$ cat config.mk
export PLATFORM = asap7
export DESIGN_NAME = can_acceptance_filter_flat
export DESIGN_NICKNAME = d
export VERILOG_FILES = /design/src/rtl/can_acceptance_filter_if.sv /design/src/rtl/can_acceptance_filter.sv /design/src/flat_wrapper.sv
export SDC_FILE = /design/constraint.sdc
export NUM_CORES = 1
export LEC_CHECK = 0
export BUFFER_PORTS_ARGS = -buffer_cell BUFx2_ASAP7_75t_R
export CORE_AREA = 1.2 1.2 13.4 13.6
export CORNER = BC
export DETAILED_ROUTE_END_ITERATION = 10
export DIE_AREA = 0 0 14.6 14.8
export GPL_TIMING_DRIVEN = 0
export PLACE_DENSITY_LB_ADDON = 0.08
export SLEW_MARGIN = 20
export SYNTH_ARGS = -nofsm -noshare
export SYNTH_HDL_FRONTEND = slang
export SYNTH_SLANG_ARGS = --single-unit
export TNS_END_PERCENT = 10
$ cat constraint.sdc
# times in ps, capacitances in fF
create_clock -name clk -period 270 [get_ports clk]
set_input_delay 81 -clock clk [delete_from_list [all_inputs] [get_ports clk]]
set_output_delay 81 -clock clk [all_outputs]
set_load 0.5 [all_outputs]
$ cat src/rtl/can_acceptance_filter_if.sv
//------------------------------------------------------------------------------
// Module      : can_acceptance_filter_if
// Description : Bus bundle between the CAN receive front end/registry and the
//               acceptance filter.
// Revision    : 1.0 - initial release
//------------------------------------------------------------------------------
`default_nettype none

interface can_acceptance_filter_if #(
    parameter int ID_W  = 11,
    parameter int CNT_W = 8
);
    logic [ID_W-1:0]  mask_param;
    logic [ID_W-1:0]  code_param;
    logic             sof;
    logic             bit_valid;
    logic             rx_bit;
    logic             frame_end;
    logic             frame_abort;
    logic [ID_W-1:0]  id_out;
    logic             id_accept;
    logic             id_reject;
    logic             busy;
    logic [CNT_W-1:0] accept_cnt;

    modport slave (
        input  mask_param, code_param, sof, bit_valid, rx_bit, frame_end, frame_abort,
        output id_out, id_accept, id_reject, busy, accept_cnt
    );

    modport master (
        output mask_param, code_param, sof, bit_valid, rx_bit, frame_end, frame_abort,
        input  id_out, id_accept, id_reject, busy, accept_cnt
    );
endinterface

`default_nettype wire

$ cat src/rtl/can_acceptance_filter.sv
//------------------------------------------------------------------------------
// Module      : can_acceptance_filter
// Description : Captures the 11-bit CAN standard identifier from the destuffed
//               bit stream and issues one accept/reject decision per frame.
// Revision    : 1.0 - initial release
//------------------------------------------------------------------------------
`default_nettype none

module can_acceptance_filter #(
    parameter int ID_W  = 11,
    parameter int CNT_W = 8
) (
    input  logic                    clk,
    input  logic                    reset,
    can_acceptance_filter_if.slave  bus
);

    localparam int                    c_BCNT_W   = $clog2(ID_W + 1);
    localparam logic [c_BCNT_W-1:0]   c_LAST_BIT = c_BCNT_W'(ID_W - 1);
    localparam logic [CNT_W-1:0]      c_CNT_MAX  = {CNT_W{1'b1}};

    typedef enum logic [1:0] {
        S_IDLE     = 2'd0,
        S_SHIFT_ID = 2'd1,
        S_DECIDE   = 2'd2,
        S_WAIT_EOF = 2'd3
    } state_t;

    state_t              r_state;
    state_t              w_state_next;
    logic                w_sof_load;
    logic                w_shift_en;
    logic                w_decide;
    logic                w_match;
    logic [ID_W-1:0]     w_shift_next;

    logic [ID_W-1:0]     r_shift;
    logic [c_BCNT_W-1:0] r_bit_cnt;
    logic [ID_W-1:0]     r_mask;
    logic [ID_W-1:0]     r_code;
    logic [ID_W-1:0]     r_id_out;
    logic                r_accept;
    logic                r_reject;
    logic [CNT_W-1:0]    r_accept_cnt;

    // The decision is computed on the edge that samples the last bit, so the
    // pulse and id_out are both registered and visible during DECIDE.
    assign w_shift_next = {r_shift[ID_W-2:0], bus.rx_bit};
    assign w_match      = ((w_shift_next ^ r_code) & r_mask) == '0;

    always_comb begin
        w_state_next = r_state;
        w_sof_load   = 1'b0;
        w_shift_en   = 1'b0;
        w_decide     = 1'b0;
        if (bus.frame_abort) begin
            w_state_next = S_IDLE;
        end else if (bus.sof) begin
            w_state_next = S_SHIFT_ID;
            w_sof_load   = 1'b1;
        end else begin
            case (r_state)
                S_IDLE: begin
                    w_state_next = S_IDLE;
                end
                S_SHIFT_ID: begin
                    if (bus.frame_end) begin
                        w_state_next = S_IDLE;
                    end else if (bus.bit_valid) begin
                        w_shift_en = 1'b1;
                        if (r_bit_cnt == c_LAST_BIT) begin
                            w_state_next = S_DECIDE;
                            w_decide     = 1'b1;
                        end
                    end
                end
                S_DECIDE: begin
                    w_state_next = S_WAIT_EOF;
                end
                S_WAIT_EOF: begin
                    if (bus.frame_end) begin
                        w_state_next = S_IDLE;
                    end
                end
                default: begin
                    w_state_next = S_IDLE;
                end
            endcase
        end
    end

    always_ff @(posedge clk or negedge reset) begin
        if (!reset) begin
            r_state      <= S_IDLE;
            r_shift      <= '0;
            r_bit_cnt    <= '0;
            r_mask       <= '0;
            r_code       <= '0;
            r_id_out     <= '0;
            r_accept     <= 1'b0;
            r_reject     <= 1'b0;
            r_accept_cnt <= '0;
        end else begin
            r_state  <= w_state_next;
            r_accept <= w_decide & w_match;
            r_reject <= w_decide & ~w_match;
            if (w_sof_load) begin
                r_mask    <= bus.mask_param;
                r_code    <= bus.code_param;
                r_bit_cnt <= '0;
                r_shift   <= '0;
            end else if (w_shift_en) begin
                r_shift   <= w_shift_next;
                r_bit_cnt <= r_bit_cnt + c_BCNT_W'(1);
            end
            if (w_decide) begin
                r_id_out <= w_shift_next;
                if (w_match && (r_accept_cnt != c_CNT_MAX)) begin
                    r_accept_cnt <= r_accept_cnt + CNT_W'(1);
                end
            end
        end
    end

    assign bus.id_out     = r_id_out;
    assign bus.id_accept  = r_accept;
    assign bus.id_reject  = r_reject;
    assign bus.busy       = (r_state != S_IDLE);
    assign bus.accept_cnt = r_accept_cnt;

endmodule

`default_nettype wire

$ cat src/flat_wrapper.sv
// flat-port wrapper written by rule: the top's interface ports become plain ports
module can_acceptance_filter_flat 
#(
    parameter int ID_W  = 11,
    parameter int CNT_W = 8
)
  (clk, reset, bus_mask_param, bus_code_param, bus_sof, bus_bit_valid, bus_rx_bit, bus_frame_end, bus_frame_abort, bus_id_out, bus_id_accept, bus_id_reject, bus_busy, bus_accept_cnt);
  can_acceptance_filter_if #(.ID_W(ID_W), .CNT_W(CNT_W)) bus_i ();
  input  logic clk;
  input  logic reset;
  input wire logic [$bits(bus_i.mask_param)-1:0] bus_mask_param;
  input wire logic [$bits(bus_i.code_param)-1:0] bus_code_param;
  input wire logic [$bits(bus_i.sof)-1:0] bus_sof;
  input wire logic [$bits(bus_i.bit_valid)-1:0] bus_bit_valid;
  input wire logic [$bits(bus_i.rx_bit)-1:0] bus_rx_bit;
  input wire logic [$bits(bus_i.frame_end)-1:0] bus_frame_end;
  input wire logic [$bits(bus_i.frame_abort)-1:0] bus_frame_abort;
  output wire logic [$bits(bus_i.id_out)-1:0] bus_id_out;
  output wire logic [$bits(bus_i.id_accept)-1:0] bus_id_accept;
  output wire logic [$bits(bus_i.id_reject)-1:0] bus_id_reject;
  output wire logic [$bits(bus_i.busy)-1:0] bus_busy;
  output wire logic [$bits(bus_i.accept_cnt)-1:0] bus_accept_cnt;
  assign bus_i.mask_param = bus_mask_param;
  assign bus_i.code_param = bus_code_param;
  assign bus_i.sof = bus_sof;
  assign bus_i.bit_valid = bus_bit_valid;
  assign bus_i.rx_bit = bus_rx_bit;
  assign bus_i.frame_end = bus_frame_end;
  assign bus_i.frame_abort = bus_frame_abort;
  assign bus_id_out = bus_i.id_out;
  assign bus_id_accept = bus_i.id_accept;
  assign bus_id_reject = bus_i.id_reject;
  assign bus_busy = bus_i.busy;
  assign bus_accept_cnt = bus_i.accept_cnt;
  can_acceptance_filter #(.ID_W(ID_W), .CNT_W(CNT_W)) u_core (.clk(clk), .reset(reset), .bus(bus_i));
endmodule
* After elaboration in Yosys (flattened, before gate mapping) *
Index checks and enable logic that the tools add are counted.

word-level totals
  flip-flop bits (word level) = 59
  input port bits = 29
  output and inout bits = 22
  word-level logic and storage cells = 55

cells by class
  $add $sub $neg = 2
  equal/unequal tests = 8
  mux-type cells = 24
  bitwise logic cells = 5
  reduce and logical (&&, ||, !) cells = 7

operators by type and width
  cell                 count
  $mux 10              2
  $mux 1               13
  $mux 2               6
  $and 11x11->11       1
  $logic_not 11->1     1
  $xor 11x11->11       1
  $add 8x1->8 const B  1
  $mux 4               2
  $ne 8x8->1 const B   1
  $pmux 2 s4           1
  $ne 5x4->1 const B   1
  $ne 5x5->1 const B   1
  $add 4x1->4 const B  1
  $eq 2x2->1 const B   2
  $eq 4x4->1 const B   1
  $ne 4x4->1 const B   1
  $reduce_bool 2->1    2
  $reduce_and 3->1     1
  $and 1x1->1          2
  $eq 2x1->1 const B   1
  $logic_not 2->1      1
  $reduce_and 2->1     1
  $logic_and 1x1->1    1
  $not 1->1            1

* Longest topological paths before layout *
Gate-level depths: netlist (run 1).

  depth in word-level cells = 8
  depth in mapped cells = 7
  mapped depth without buffers = 5

* Worst setup path after synthesis (run 1) *
OpenSTA, ideal clock, no wires.

  path type = input -> register
  from = in bus_bit_valid
  to = reg u_core.r_accept_cnt[4], in the netlist u_core.bus.accept_cnt[4]
  arrival = 205.1 ps
  required time = 254.5 ps
  setup slack = 49.5 ps
  stages = 6
  path buffers = 1
  cells stage by stage = NAND2x1 > OR5x1 > NOR2x2 > BUFx6f > AND5x1 > XNOR2x1

between the ends
  cells in the longest elaborated chain, start to end = 6

RTL lines
  item                        RTL line                      RTL
  from (decl)                 flat_wrapper.sv:14            input wire logic [$bits(bus_i.bit_valid)-1:0] bus_bit_valid;
  $mux 1                      can_acceptance_filter.sv:69   end else if (bus.bit_valid) begin
  $mux 1                      can_acceptance_filter.sv:67   if (bus.frame_end) begin
  $mux 1                      can_acceptance_filter.sv:62   case (r_state)
  $mux 1                      can_acceptance_filter.sv:58   end else if (bus.sof) begin
  $mux 1                      can_acceptance_filter.sv:56   if (bus.frame_abort) begin
  $reduce_and 2->1 (no line)  --
  to (signal assigned)        can_acceptance_filter.sv:119  r_accept_cnt <= r_accept_cnt + CNT_W'(1);
  to (decl)                   can_acceptance_filter.sv:44   logic [CNT_W-1:0] r_accept_cnt;

Every way passes these cells.
A chain may end at the register's enable or synchronous reset.

* Worst setup path after layout (run 1) *
  from = reg u_core.r_state[1]
  to = out bus_busy

between the ends
  cells in the longest elaborated chain, start to end = 1

RTL lines
  item                    RTL line                      RTL
  from (decl)             can_acceptance_filter.sv:29   state_t r_state;
  from (signal assigned)  can_acceptance_filter.sv:104  r_state <= w_state_next;
  $reduce_bool 2->1       can_acceptance_filter.sv:128  assign bus.busy = (r_state != S_IDLE);
  to (decl)               flat_wrapper.sv:21            output wire logic [$bits(bus_i.busy)-1:0] bus_busy;

Every way passes these cells.

==> summary.md, run 1 <==
| Metric | Value |
|---|---|
| Run status | completed |
| Commonest non-fill, non-tap cells in the layout | BUFx2 (63), DFFASRHQNx1 (59), TIEHIx1 (59) |
| GP Congestion | 0.526 |
| Mapped Area | 43.3 um^2 |
| Share of layout cells above drive strength 1 | 31.9% |
| LEAKAGE | between 0.02 and 0.03 uW |
| CP Launch Type | flip-flop |
| Antenna-violating nets left | 0 |
| Layout area overhead | 24.7% |
| Worst path top cell family by delay | flip-flops |
| Drt drc | 0 |
| Crit-path cells | NAND2x1 > BUFx2 |
| Placed cells | 482 |
| Ys async rst share | 100% |
| Tmin final | 216 ps |
| Routed vias/inst | 5.89 |
| Finished Layout Cells | 498 |
| Post-cts resize count | 0 |
| Die Y | 14.8 um |
| Clock Path Buffers | 2 |
| Synth Instances | ~290 |
| Top_reg_cell synth | DFFASRHQNx1 |
| Clock transition at path regs | 14 ps |
| Postcts setup bufs | 0 |
| Vias in the first global route | 2800 |
| Setup slack, reg-to-reg | 58 ps |
| Kind of critical path | flip-flop to primary output |
| Most common cell after layout, fill and taps aside | BUFx2 |
| Worst skew pair latency | 46 ps |
| Total GRT Usage | 5.51% |
| Final worst setup slack | 54.3 ps |
| Setup violators final | 0 |
| Hold WC Path Type | flip-flop to flip-flop |
| Pin count of the biggest net entering global routing | 60 |
| CP peak stage delay | 58 ps |
| HP Start | u_core.bus.accept_cnt[3] |
| Final hold viol count | 0 |
| Mapped Avg Cell Area | 0.152 um^2 |
| Floorplan core area | 148 um^2 |
| Row count | 45 |
| Dpl ws | 22.8 ps |
| Final Slew Violations | 0 |
| Setup TNS | 0 ps |
| Placed instance area | 52.1 um^2 |
| Worst-path fanout max | 5 |
| DR pass1 iterations | 3 |
| Total clock sinks | 59 |
| Nets | about 430 |
| Initial DRC Count | 79 |
| Max cap viols | 0 |
| Worst r2r src | u_core.r_state[1] |
| Clk root buf | BUFx4 |
| Pwr dens | 13100 nW/um^2 |
| Post-route cell area | 54.0 um^2 |
| RSZ-0062 raised after global routing | no |
| Final antenna diode count | 0 |
| Crit path DAT | 135 ps |
| Slew headroom | around 36% |
| Layout Skew | approximately 2.8 ps |
| CTS H-tree lvls | 3 |
| First-pass GRT wire length | 1.44 mm |
| Ports | 51 |
| Synth Warn # | 1 |
| Die Footprint | between 200 and 250 um^2 |
| Yosys reg bits | 59 |
| DR WL/cell | approximately 1.9 um |
| Maximum vdd drop | 0.00260 V |
| Inserted Clock Buffers | 9 |
| Port Buffers | 49 |
| CP Buf/Inv Count | 1 |
| Slew @ Worst Pin | 205 ps |
| Detailed placer's ending HPWL | 669 um |
| Critical Path RT | 189 ps |
| Routed WL | 923 um |
| Fmax | 4.64 GHz |
| CP endpoint kind | primary output |
| Detailed-route via count | 2933 |
| CTS tree | done |
| Seq/Total Area, Yosys | 51.6% |
| Tcrit/Tclk final | 79.9% |
| Cts hold-fix bufs | 0 |
| Initial core utilization | between 20% and 30% |
| Min Hold Slack | between 40 and 50 ps |
| Synth unique cells | 32 |
| Slowest CP cell | DFFASRHQNx1 |
| Crit path from | u_core.r_state[1] |
| Die X-Extent | between 10 and 15 um |
| Gr ovfl total | 0 |
where the power goes:
| group | switching (uW) | internal (uW) | leakage, uW |
|---|---|---|---|
| registers | 20.6 | 255 | 0.00648 |
| clock network | 118 | 176 | 0.00158 |
| logic | 71.2 | 65.6 | 0.0192 |
state kept, by name, indices dropped and copies added, names as in the netlist:
| signal | flops |
|---|---|
| u_core.bus.id_accept | 1 |
| u_core.r_state | 2 |
| u_core.r_mask | 11 |
| u_core.r_bit_cnt | 4 |
| u_core.r_code | 11 |
| u_core.r_shift | 10 |
| u_core.bus.accept_cnt | 8 |
| u_core.bus.id_out | 11 |
| u_core.bus.id_reject | 1 |
per-stage QoR:
stage	utilization (%)	total power (uW)
finish	36.6	706
global route	36.6	732
CTS	36.6	714
detailed placement	35.3	418
global placement	35.3	418
floorplan	-	387
synth_stat cells (6+ instances only):
| master | instances | area (um^2) |
|---|---|---|
| AO21x1 | 22 | 1.92 |
| OA211x2 | 10 | 1.17 |
| OR3x1 | 14 | 1.22 |
| XNOR2x1 | 6 | 1.05 |
| DFFASRHQNx1 | 59 | 22.4 |
| AND5x1 | 8 | 0.933 |
| NOR2x1 | 22 | 1.92 |
| AND2x2 | 6 | 0.525 |
| BUFx2 | 11 | 0.802 |
| XNOR2x2 | 8 | 1.28 |
| OA21x2 | 14 | 1.43 |
| INVx1 | 44 | 1.92 |
| AND3x1 | 7 | 0.612 |
| NAND2x1 | 18 | 1.57 |
final cells by class:
| type | count | area, um^2 |
|---|---|---|
| Tie cell | 59 | 2.58 |
| Clock buffer | 16 | 1.95 |
| Sequential cell | 59 | 22.4 |
| Buffer | 12 | 0.948 |
| Inverter | 44 | 1.92 |
| Tap cell | 90 | 2.62 |
| Timing Repair Buffer | 49 | 3.57 |
| Fill cell | 779 | 93.6 |
| Multi-Input combinational cell | 169 | 18.1 |
logic make-up after synthesis:
family | share of synthesized area (%)
DFF | 51.6
buffers and inverters | 6.63
other | 0.101
and+or+nand+nor | 19.0
xor gates and xnor gates | 7.23
AOI/OAI and AO/OA | 15.4
worst register-to-register path: cells and delay by family (launching register included):
family                 cells  stage delay (ps)
AOI/OAI and AO/OA          1               24
buffers and inverters      2               42
DFF                        1               58
and+or+nand+nor            3               75
per-layer routing:
layer  global-route usage, %  vias up  wire [um]
M4                      1.93       38         51
M1                         -     1122          -
M2                      13.1     1671        425
M7                         0        -          0
M6                         0        0          0
M3                      9.65      102        407
M5                      2.55        0         39
worst paths after layout:
kind                                             to  depth (start not counted)
max reg2reg                    u_core.bus.id_out[8]                          6
min in group asynchronous       u_core.r_bit_cnt[1]                          1
min reg2reg                u_core.bus.accept_cnt[3]                          1
max in group asynchronous          u_core.r_mask[9]                          1
max                                        bus_busy                          2
min                        u_core.bus.accept_cnt[3]                          1
(Power assumes the default switching activity.)
==> run 2, diff against run 1 <==
--- a/config.mk
+++ b/config.mk
@@ -5,11 +5,12 @@
 export SDC_FILE = /design/constraint.sdc
 export NUM_CORES = 1
 export LEC_CHECK = 0
+export ABC_AREA = 1
 export BUFFER_PORTS_ARGS = -buffer_cell BUFx2_ASAP7_75t_R
-export CORE_AREA = 1.2 1.2 13.4 13.6
+export CORE_AREA = 1.2 1.2 13.8 14
 export CORNER = BC
 export DETAILED_ROUTE_END_ITERATION = 10
-export DIE_AREA = 0 0 14.6 14.8
+export DIE_AREA = 0 0 15 15.2
 export GPL_TIMING_DRIVEN = 0
 export PLACE_DENSITY_LB_ADDON = 0.08
 export SLEW_MARGIN = 20
==> constraint.sdc (replaced) <==
# times in ps, capacitances in fF
create_clock -name clk -period 210 [get_ports clk]
set_input_delay 63 -clock clk [delete_from_list [all_inputs] [get_ports clk]]
set_output_delay 63 -clock clk [all_outputs]
set_load 0.5 [all_outputs]
==> run 2 against run 1 <==
Against the previous run: count of clock-buffer cells in the layout is 1 lower; combinational power is 9% higher; critical path depth stayed put; setup slack worse by 44 ps; sequential share of layout area is 2.3 points lower; routed wire length is 3.7% lower; largest power group unchanged; sequential cell count stayed put; total power is 15% higher; worst hold slack worse by 14 ps.
==> summary.md, run 2 <==
| Metric | Value |
|---|---|
| Synth unique cells | 29 (-9.4%) |
| Global Route M3 Usage | 9.52% (-0.13 points) |
| Cts hold-fix bufs | 0 (unchanged) |
| CP endpoint kind | primary output |
| Routed WL | 889 um (-3.7%) |
| HP Start | bus_code_param[3] |
| Layout Skew | 2.61 ps (-0.215 ps) |
| Cells on Worst Hold Path | 2 (+1) |
| LEAKAGE | 0.0272 uW (about the same) |
| Tmin final | 200 ps |
| Max cap viols | 0 (unchanged) |
| DR WL/cell | 1.62 um (-13%) |
| RSZ-0062 raised after global routing | no |
| Final Slew Violations | 0 (unchanged) |
| Mapped Area | 46.2 um^2 (+6.7%) |
| Detailed-route via count | 2985 (+1.8%) |
| Setup violators final | 0 (unchanged) |
| Ys async rst share | 100% (unchanged) |
| Slew @ Worst Pin | 215 ps (+10.1 ps) |
| GR Util M2 | 11.4% (-1.6 points) |
| Worst-case reg-to-reg path depth | 8 (+2) |
| Kind of critical path | flip-flop to primary output |
| Slew headroom | 32.7% (-3.1 points) |
| Initial DRC Count | 90 (+14%) |
| CP Buf/Inv Count | 2 (+1) |
| Min Hold Slack | 28.3 ps (-14.3 ps) |
| Die Y | 15.2 um (+2.7%) |
| Initial core utilization | 29.7% (+0.36 points) |
| Critical Path RT | 147 ps (-42 ps) |
| Count leader, synth | DFFASRHQNx1 |
| Floorplan core area | 156 um^2 (+5.4%) |
| Commonest non-fill, non-tap cells in the layout | BUFx2 (64), DFFASRHQNx1 (59), TIEHIx1 (59) |
| Post-synth top cells | DFFASRHQNx1 (59), NOR2x1 (54), INVx1 (51), AO21x1 (49), NAND2x1 (24) |
| Inserted Clock Buffers | 9 (unchanged) |
| Clock transition at path regs | 15 ps (about the same) |
| Gr ovfl total | 0 (unchanged) |
| Row count | 46 (+2.2%) |
| Logic pwr share | 18.4% (-1.0 points) |
| GR peak layer | M2 |
| CTS tree | done |
| Die X-Extent | 15 um (+2.7%) |
| Pint | 545 uW (+9.9%) |
| Reg2reg end | u_core.bus.accept_cnt[2] |
| Yosys top cell area share | 48.4% (-3.2 points) |
| Pwr dens | 14200 nW/um^2 (+8.5%) |
| Clk root buf | BUFx4 |
| Run status | completed |
| CP Launch Type | flip-flop |
| Seq/Total Area, Yosys | 48.4% (-3.2 points) |
| Hold WC Path Type | primary input to flip-flop |
| Area contributors post-synth | DFFASRHQNx1 (48%), NOR2x1 (10%), AO21x1 (9.3%) |
| Core Util, Final | 36.8% (+0.19 points) |
| Antenna-violating nets left | 0 (unchanged) |
| Drt drc | 0 (unchanged) |
| Routed vias/inst | 5.44 (-7.7%) |
| Layout area overhead | 23.8% |
| Synth Instances | 328 (+15%) |
| Setup TNS | 0 ps (unchanged) |
| Detailed placer's ending HPWL | 664 um (-0.81%) |
| Die Footprint | 228 um^2 (+5.5%) |
| Final worst setup slack | 10.4 ps (-43.8 ps) |
| Worst skew pair latency | 46 ps (about the same) |
| Clock Path Buffers | 2 (unchanged) |
| Sequential Power Share | 40.1% (+1.1 points) |
| Share of layout cells above drive strength 1 | 25.2% (-6.7 points) |
| Worst path top cell family by delay | flip-flops |
| Sw frac | 32.7% (+3.0 points) |
| Clock power frac | 41.5% (about the same) |
| Mapped Avg Cell Area | 0.141 um^2 (-7.3%) |
| Dpl ws | -6.14 ps (-29.0 ps) |
| Port Buffers | 50 (+2.0%) |
| Final-layout fill cell count | 831 (+6.7%) |
| CP peak stage delay | 55 ps (-2 ps) |
| Maximum vdd drop | 0.00367 V (+41%) |
| First-pass GRT wire length | 1.42 mm (-1.4%) |
| Nets | 481 (+11%) |
| Crit path DAT | 137 ps (+2 ps) |
| Setup slack, reg-to-reg | 11 ps (-47 ps) |
| Slowest CP cell | DFFASRHQNx1 |
| Fmax | roughly 5.0 GHz |
| Hold EP | u_core.r_code[3] |
| Final hold viol count | 0 (unchanged) |
| Design Power | 811 uW (+15%) |
| Tcrit/Tclk final | 95.0% |
| Top_reg_cell synth | DFFASRHQNx1 |
| Pin count of the biggest net entering global routing | 60 (unchanged) |
| Crit-path cells | INVx1 > BUFx2 |
| Ports | 51 (unchanged) |
| Yosys reg bits | 59 (unchanged) |
| GP Congestion | 0.555 (+5.5%) |
| Most common cell after layout, fill and taps aside | BUFx2 |
| Total GRT Usage | 5.08% (-0.42 points) |
| Synth Warn # | 1 (unchanged) |
| DR pass1 iterations | 4 (+1) |
| Final antenna diode count | 0 (unchanged) |
| Total clock sinks | 59 (unchanged) |
| Vias in the first global route | 2821 (+0.75%) |
| M4 GRT Util | 1.78% (-0.15 points) |
| Worst-path fanout max | 4 (-1) |
| Area leader, netlist | DFFASRHQNx1 |
| CTS H-tree lvls | 3 (unchanged) |
| NetSw | 265 uW (+27%) |
| Worst r2r src | u_core.r_shift[2] |
-- run 2: changes by cell type after synthesis, moves of 8 or more --
| cell | delta |
|---|---|
| OAI21x1 | +9 |
| NOR2x1 | +32 |
| OA211x2 | -10 |
| AND3x1 | +8 |
| OA21x2 | -14 |
| AO21x1 | +27 |
| AND5x1 | -8 |
| OR3x1 | -14 |
-- run 2: power groups by stage --
| stage | combinational (uW) | sequential [uW] | clock [uW] |
|---|---|---|---|
| 6_report | 149 | 325 | 336 |
| 5_1_grt | 160 | 326 | 358 |
| 4_1_cts | 151 | 325 | 344 |
| 3_5_place_dp | 151 | 332 | 0 |
| 3_3_place_gp | 151 | 332 | 0 |
| 2_1_floorplan | 119 | 329 | 0 |
-- run 2: cells by family (layout without fill, tap and decap cells) --
| logic type | Yosys count | after routing | synth area share (%) |
|---|---|---|---|
| xor+xnor | 8 | 8 | 2.81 |
| compound gates | 69 | 69 | 14.5 |
| buf+inv | 64 | 135 | 7.10 |
| flops | 59 | 59 | 48.4 |
| simple gates | 127 | 127 | 27.1 |
| other cells | 1 | 59 | 0.0946 |
-- run 2: worst reg2reg max path, stage by stage (launching register included) --
cell and delay, ps:
DFFASRHQNx1 55, XOR2x1 22, NAND2x1 8, NAND2x1 11, NOR2x1 17, INVx1 22
NOR3x2 23, AND2x4 21, NOR2x2 6
-- run 2: worst max path at each step --
stage	cells past startpoint	start	to	slack, ps
floorplan	9	u_core.bus.accept_cnt[0]	u_core.bus.accept_cnt[2]	16
global placement	7	bus_frame_end	u_core.r_shift[2]	-5
detailed placement	7	bus_frame_end	u_core.r_shift[2]	-6
CTS	9	u_core.bus.accept_cnt[0]	u_core.bus.accept_cnt[2]	0.9
global route	8	u_core.r_shift[2]	u_core.bus.accept_cnt[0]	2
finish	2	u_core.bus.accept_cnt[0]	bus_accept_cnt[0]	10
-- run 2: per-layer routing --
| layer | wire length, um | part of all wire [%] |
|---|---|---|
| M2 | 388 | 44 |
| M3 | 425 | 48 |
| M4 | 43 | 4.8 |
| M5 | 31 | 3.5 |
| M6 | 0 | 0 |
| M7 | 0 | 0 |
-- run 2: final cells by class --
type | instances | area [um^2] | area share (%)
plain buffers | 10 | 0.729 | 1.27
tie cells | 59 | 2.58 | 4.51
well taps | 92 | 2.68 | 4.69
flip-flops and latches | 59 | 22.4 | 39.1
clock inverters | 1 | 0.0729 | 0.127
repair buffers | 55 | 4.08 | 7.13
clock buffers | 15 | 1.62 | 2.83
inverters | 54 | 2.55 | 4.46
multi-input cells | 204 | 20.5 | 35.9
-- run 2: through the flow --
| step | cell area (um^2) | instances |
|---|---|---|
| floorplan | 48.8 | 386 |
| global placement | 55.1 | 528 |
| detailed placement | 55.1 | 528 |
| CTS | 56.8 | 544 |
| global route | 57.2 | 549 |
| finish | 57.2 | 549 |
-- run 2: what timing repair did --
action / in CTS / in global routing
setup buffers: 0 / 5
setup endpoints to repair: 0 / 1
resized for setup: 0 / 0
==> run 3, diff against run 2 <==
--- a/config.mk
+++ b/config.mk
@@ -5,12 +5,11 @@
 export SDC_FILE = /design/constraint.sdc
 export NUM_CORES = 1
 export LEC_CHECK = 0
-export ABC_AREA = 1
 export BUFFER_PORTS_ARGS = -buffer_cell BUFx2_ASAP7_75t_R
-export CORE_AREA = 1.2 1.2 13.8 14
+export CORE_AREA = 1.2 1.2 13.4 13.6
 export CORNER = BC
 export DETAILED_ROUTE_END_ITERATION = 10
-export DIE_AREA = 0 0 15 15.2
+export DIE_AREA = 0 0 14.6 14.8
 export GPL_TIMING_DRIVEN = 0
 export PLACE_DENSITY_LB_ADDON = 0.08
 export SLEW_MARGIN = 20
==> run 3 against run 2 <==
Against the previous run: first-iteration DRC count is 19% lower; fmax is 2.5% lower; utilization is 0.19 points higher; clock skew is 0.23 ps higher; global-route usage is 0.43 points higher; largest cell class unchanged; sequential cell count stayed put; design area is 4.6% lower; sequential power is 8.6% higher.
==> summary.md, run 3 (synthesis results as in run 1) <==
| Metric | Value |
|---|---|
| Initial core utilization | 29.4% (-0.36 points) |
| Layout Skew | 2.84 ps (+0.233 ps) |
| Tcrit/Tclk final | 97.5% (+2.4 points) |
| Drt drc | 0 (unchanged) |
| Worst-path fanout max | 6 (+2) |
| Tmin final | 205 ps (+5.11 ps) |
| DR WL/cell | 1.85 um (+14%) |
| Die X-Extent | 14.6 um (-2.7%) |
| Final-layout fill cell count | 785 (-5.5%) |
| Post-route cell area | 54.6 um^2 (-4.6%) |
| Nets | 436 (-9.4%) |
| Initial DRC Count | 73 (-19%) |
| Setup TNS | 0 ps (unchanged) |
| Slew @ Worst Pin | 205 ps (-9.86 ps) |
| Most common cell after layout, fill and taps aside | BUFx2 |
| Final Slew Violations | 0 (unchanged) |
| Worst skew pair latency | 46 ps (about the same) |
| CP Launch Type | flip-flop |
| Setup slack, reg-to-reg | 5 ps (-6 ps) |
| Global Route M3 Usage | 9.66% (+0.14 points) |
| Total GRT Usage | 5.51% (+0.43 points) |
| Pwr dens | 16700 nW/um^2 (+18%) |
| Kind of critical path | flip-flop to flip-flop |
| Routed vias/inst | 5.90 (+8.6%) |
| Detailed placer's ending HPWL | 669 um (+0.81%) |
| CTS H-tree lvls | 3 (unchanged) |
| Routed WL | 928 um (+4.4%) |
| Share of layout cells above drive strength 1 | 33.3% (+8.1 points) |
| GR Util M2 | 13.1% (+1.7 points) |
| Slowest CP cell | DFFASRHQNx1 |
| LEAKAGE | 0.0279 uW (+2.5%) |
| RSZ-0062 raised after global routing | yes |
| Row count | 45 (-2.2%) |
| Ports | 51 (unchanged) |
| Slew headroom | 35.8% (+3.1 points) |
| Inserted Clock Buffers | 9 (unchanged) |
| Hold WC Path Type | primary input to flip-flop |
| Die Y | 14.8 um (-2.6%) |
| Final hold viol count | 0 (unchanged) |
| Fmax | 4.89 GHz (-2.5%) |
| DR pass1 iterations | 3 (-1) |
| Die Footprint | 216 um^2 (-5.2%) |
| Clock transition at path regs | 14 ps (about the same) |
| GP Congestion | 0.526 (-5.2%) |
| First-pass GRT wire length | 1.45 mm (+1.5%) |
| Commonest non-fill, non-tap cells in the layout | BUFx2 (63), DFFASRHQNx1 (59), TIEHIx1 (59) |
| Total clock sinks | 59 (unchanged) |
| Run status | completed |
| Most used cell, CP | OR3x2 |
| Vias in the first global route | 2803 (-0.64%) |
| Setup violators final | 0 (unchanged) |
| Clk root buf | BUFx4 |
| GR peak layer | M2 |
| M4 GRT Util | 1.93% (+0.15 points) |
| Cts hold-fix bufs | 0 (unchanged) |
| Maximum vdd drop | 0.00338 V (-7.8%) |
| Port Buffers | 49 (-2.0%) |
| Core Util, Final | 37.0% (+0.19 points) |
| CP endpoint kind | flip-flop |
| Detailed-route via count | 2963 (-0.74%) |
| Max cap viols | 0 (unchanged) |
| CP peak stage delay | 56 ps (about the same) |
| Placed instance area | 52.1 um^2 (-5.5%) |
| Gr ovfl total | 0 (unchanged) |
| CTS tree | done |
| Crit path DAT | 236 ps (+99 ps) |
| Final antenna diode count | 0 (unchanged) |
| Floorplan core area | 148 um^2 (-5.1%) |
| Antenna-violating nets left | 0 (unchanged) |
| Pin count of the biggest net entering global routing | 60 (unchanged) |
| Clock Path Buffers | 2 (unchanged) |
| Worst path top cell family by delay | simple AND/OR/NAND/NOR gates |
| Layout area overhead | 25.9% |
| CP Buf/Inv Count | 0 (-2) |
| Crit-path cells | OR4x1 > OR3x2 > OR3x2 > AND5x1 > XNOR2x1 |
| Critical Path RT | 241 ps (+94 ps) |
run 3: final cells by class:
class / instances / area, um^2 / share of cell area [%]
tap: 90 / 2.62 / 4.81
timing repair buffer: 53 / 3.92 / 7.19
inverter: 44 / 1.92 / 3.53
sequential: 59 / 22.4 / 41.0
tie: 59 / 2.58 / 4.73
multi-input combinational: 169 / 18.3 / 33.4
buffer: 12 / 0.948 / 1.74
clock buffer: 16 / 1.95 / 3.58
run 3: metrics by stage:
stage / hold slack (ps) / total power, uW / setup WS [ps] / instances
after detailed placement: 42.5 / 538 / -19.2 / 482
final: 28.5 / 912 / 5.32 / 502
after global routing: 24.6 / 945 / -0.0345 / 502
after floorplan: 40.3 / 498 / 7.48 / 343
after CTS: 26.2 / 921 / 3.27 / 499
after global placement: 42.4 / 538 / -19.3 / 482
run 3: final timing paths:
kind	from	endpoint	depth (start not counted)
worst max-delay path	u_core.bus.accept_cnt[0]	u_core.bus.accept_cnt[4]	5
worst min-delay path	bus_code_param[10]	u_core.r_code[10]	2
worst max register to register	u_core.bus.accept_cnt[0]	u_core.bus.accept_cnt[4]	5
worst min register to register	u_core.bus.accept_cnt[3]	u_core.bus.accept_cnt[3]	1
max in group asynchronous	reset	u_core.r_mask[9]	1
min in group asynchronous	reset	u_core.r_bit_cnt[1]	1
run 3: where the power goes:
part / internal (uW) / switching, uW / leakage, uW
Clock: 226 / 151 / 0.00158
Combinational: 87.5 / 93.8 / 0.0199
Sequential: 328 / 25.8 / 0.00648
Total: 641 / 271 / 0.0279
run 3: timing repair:
item	4_1_cts	5_1_grt
gates cloned	0	0
hold endpoints to repair	0	0
resized for setup	1	2
pin swaps	0	2
setup buffers	1	3
endpoints found under the setup margin	15	11
run 3: routing by layer:
metal / wire length, um / vias up
M1: - / 1129
M2: 420 / 1676
M3: 409 / 120
M4: 58 / 38
M5: 39 / 0
M6: 0 / 0
M7: 0 / -
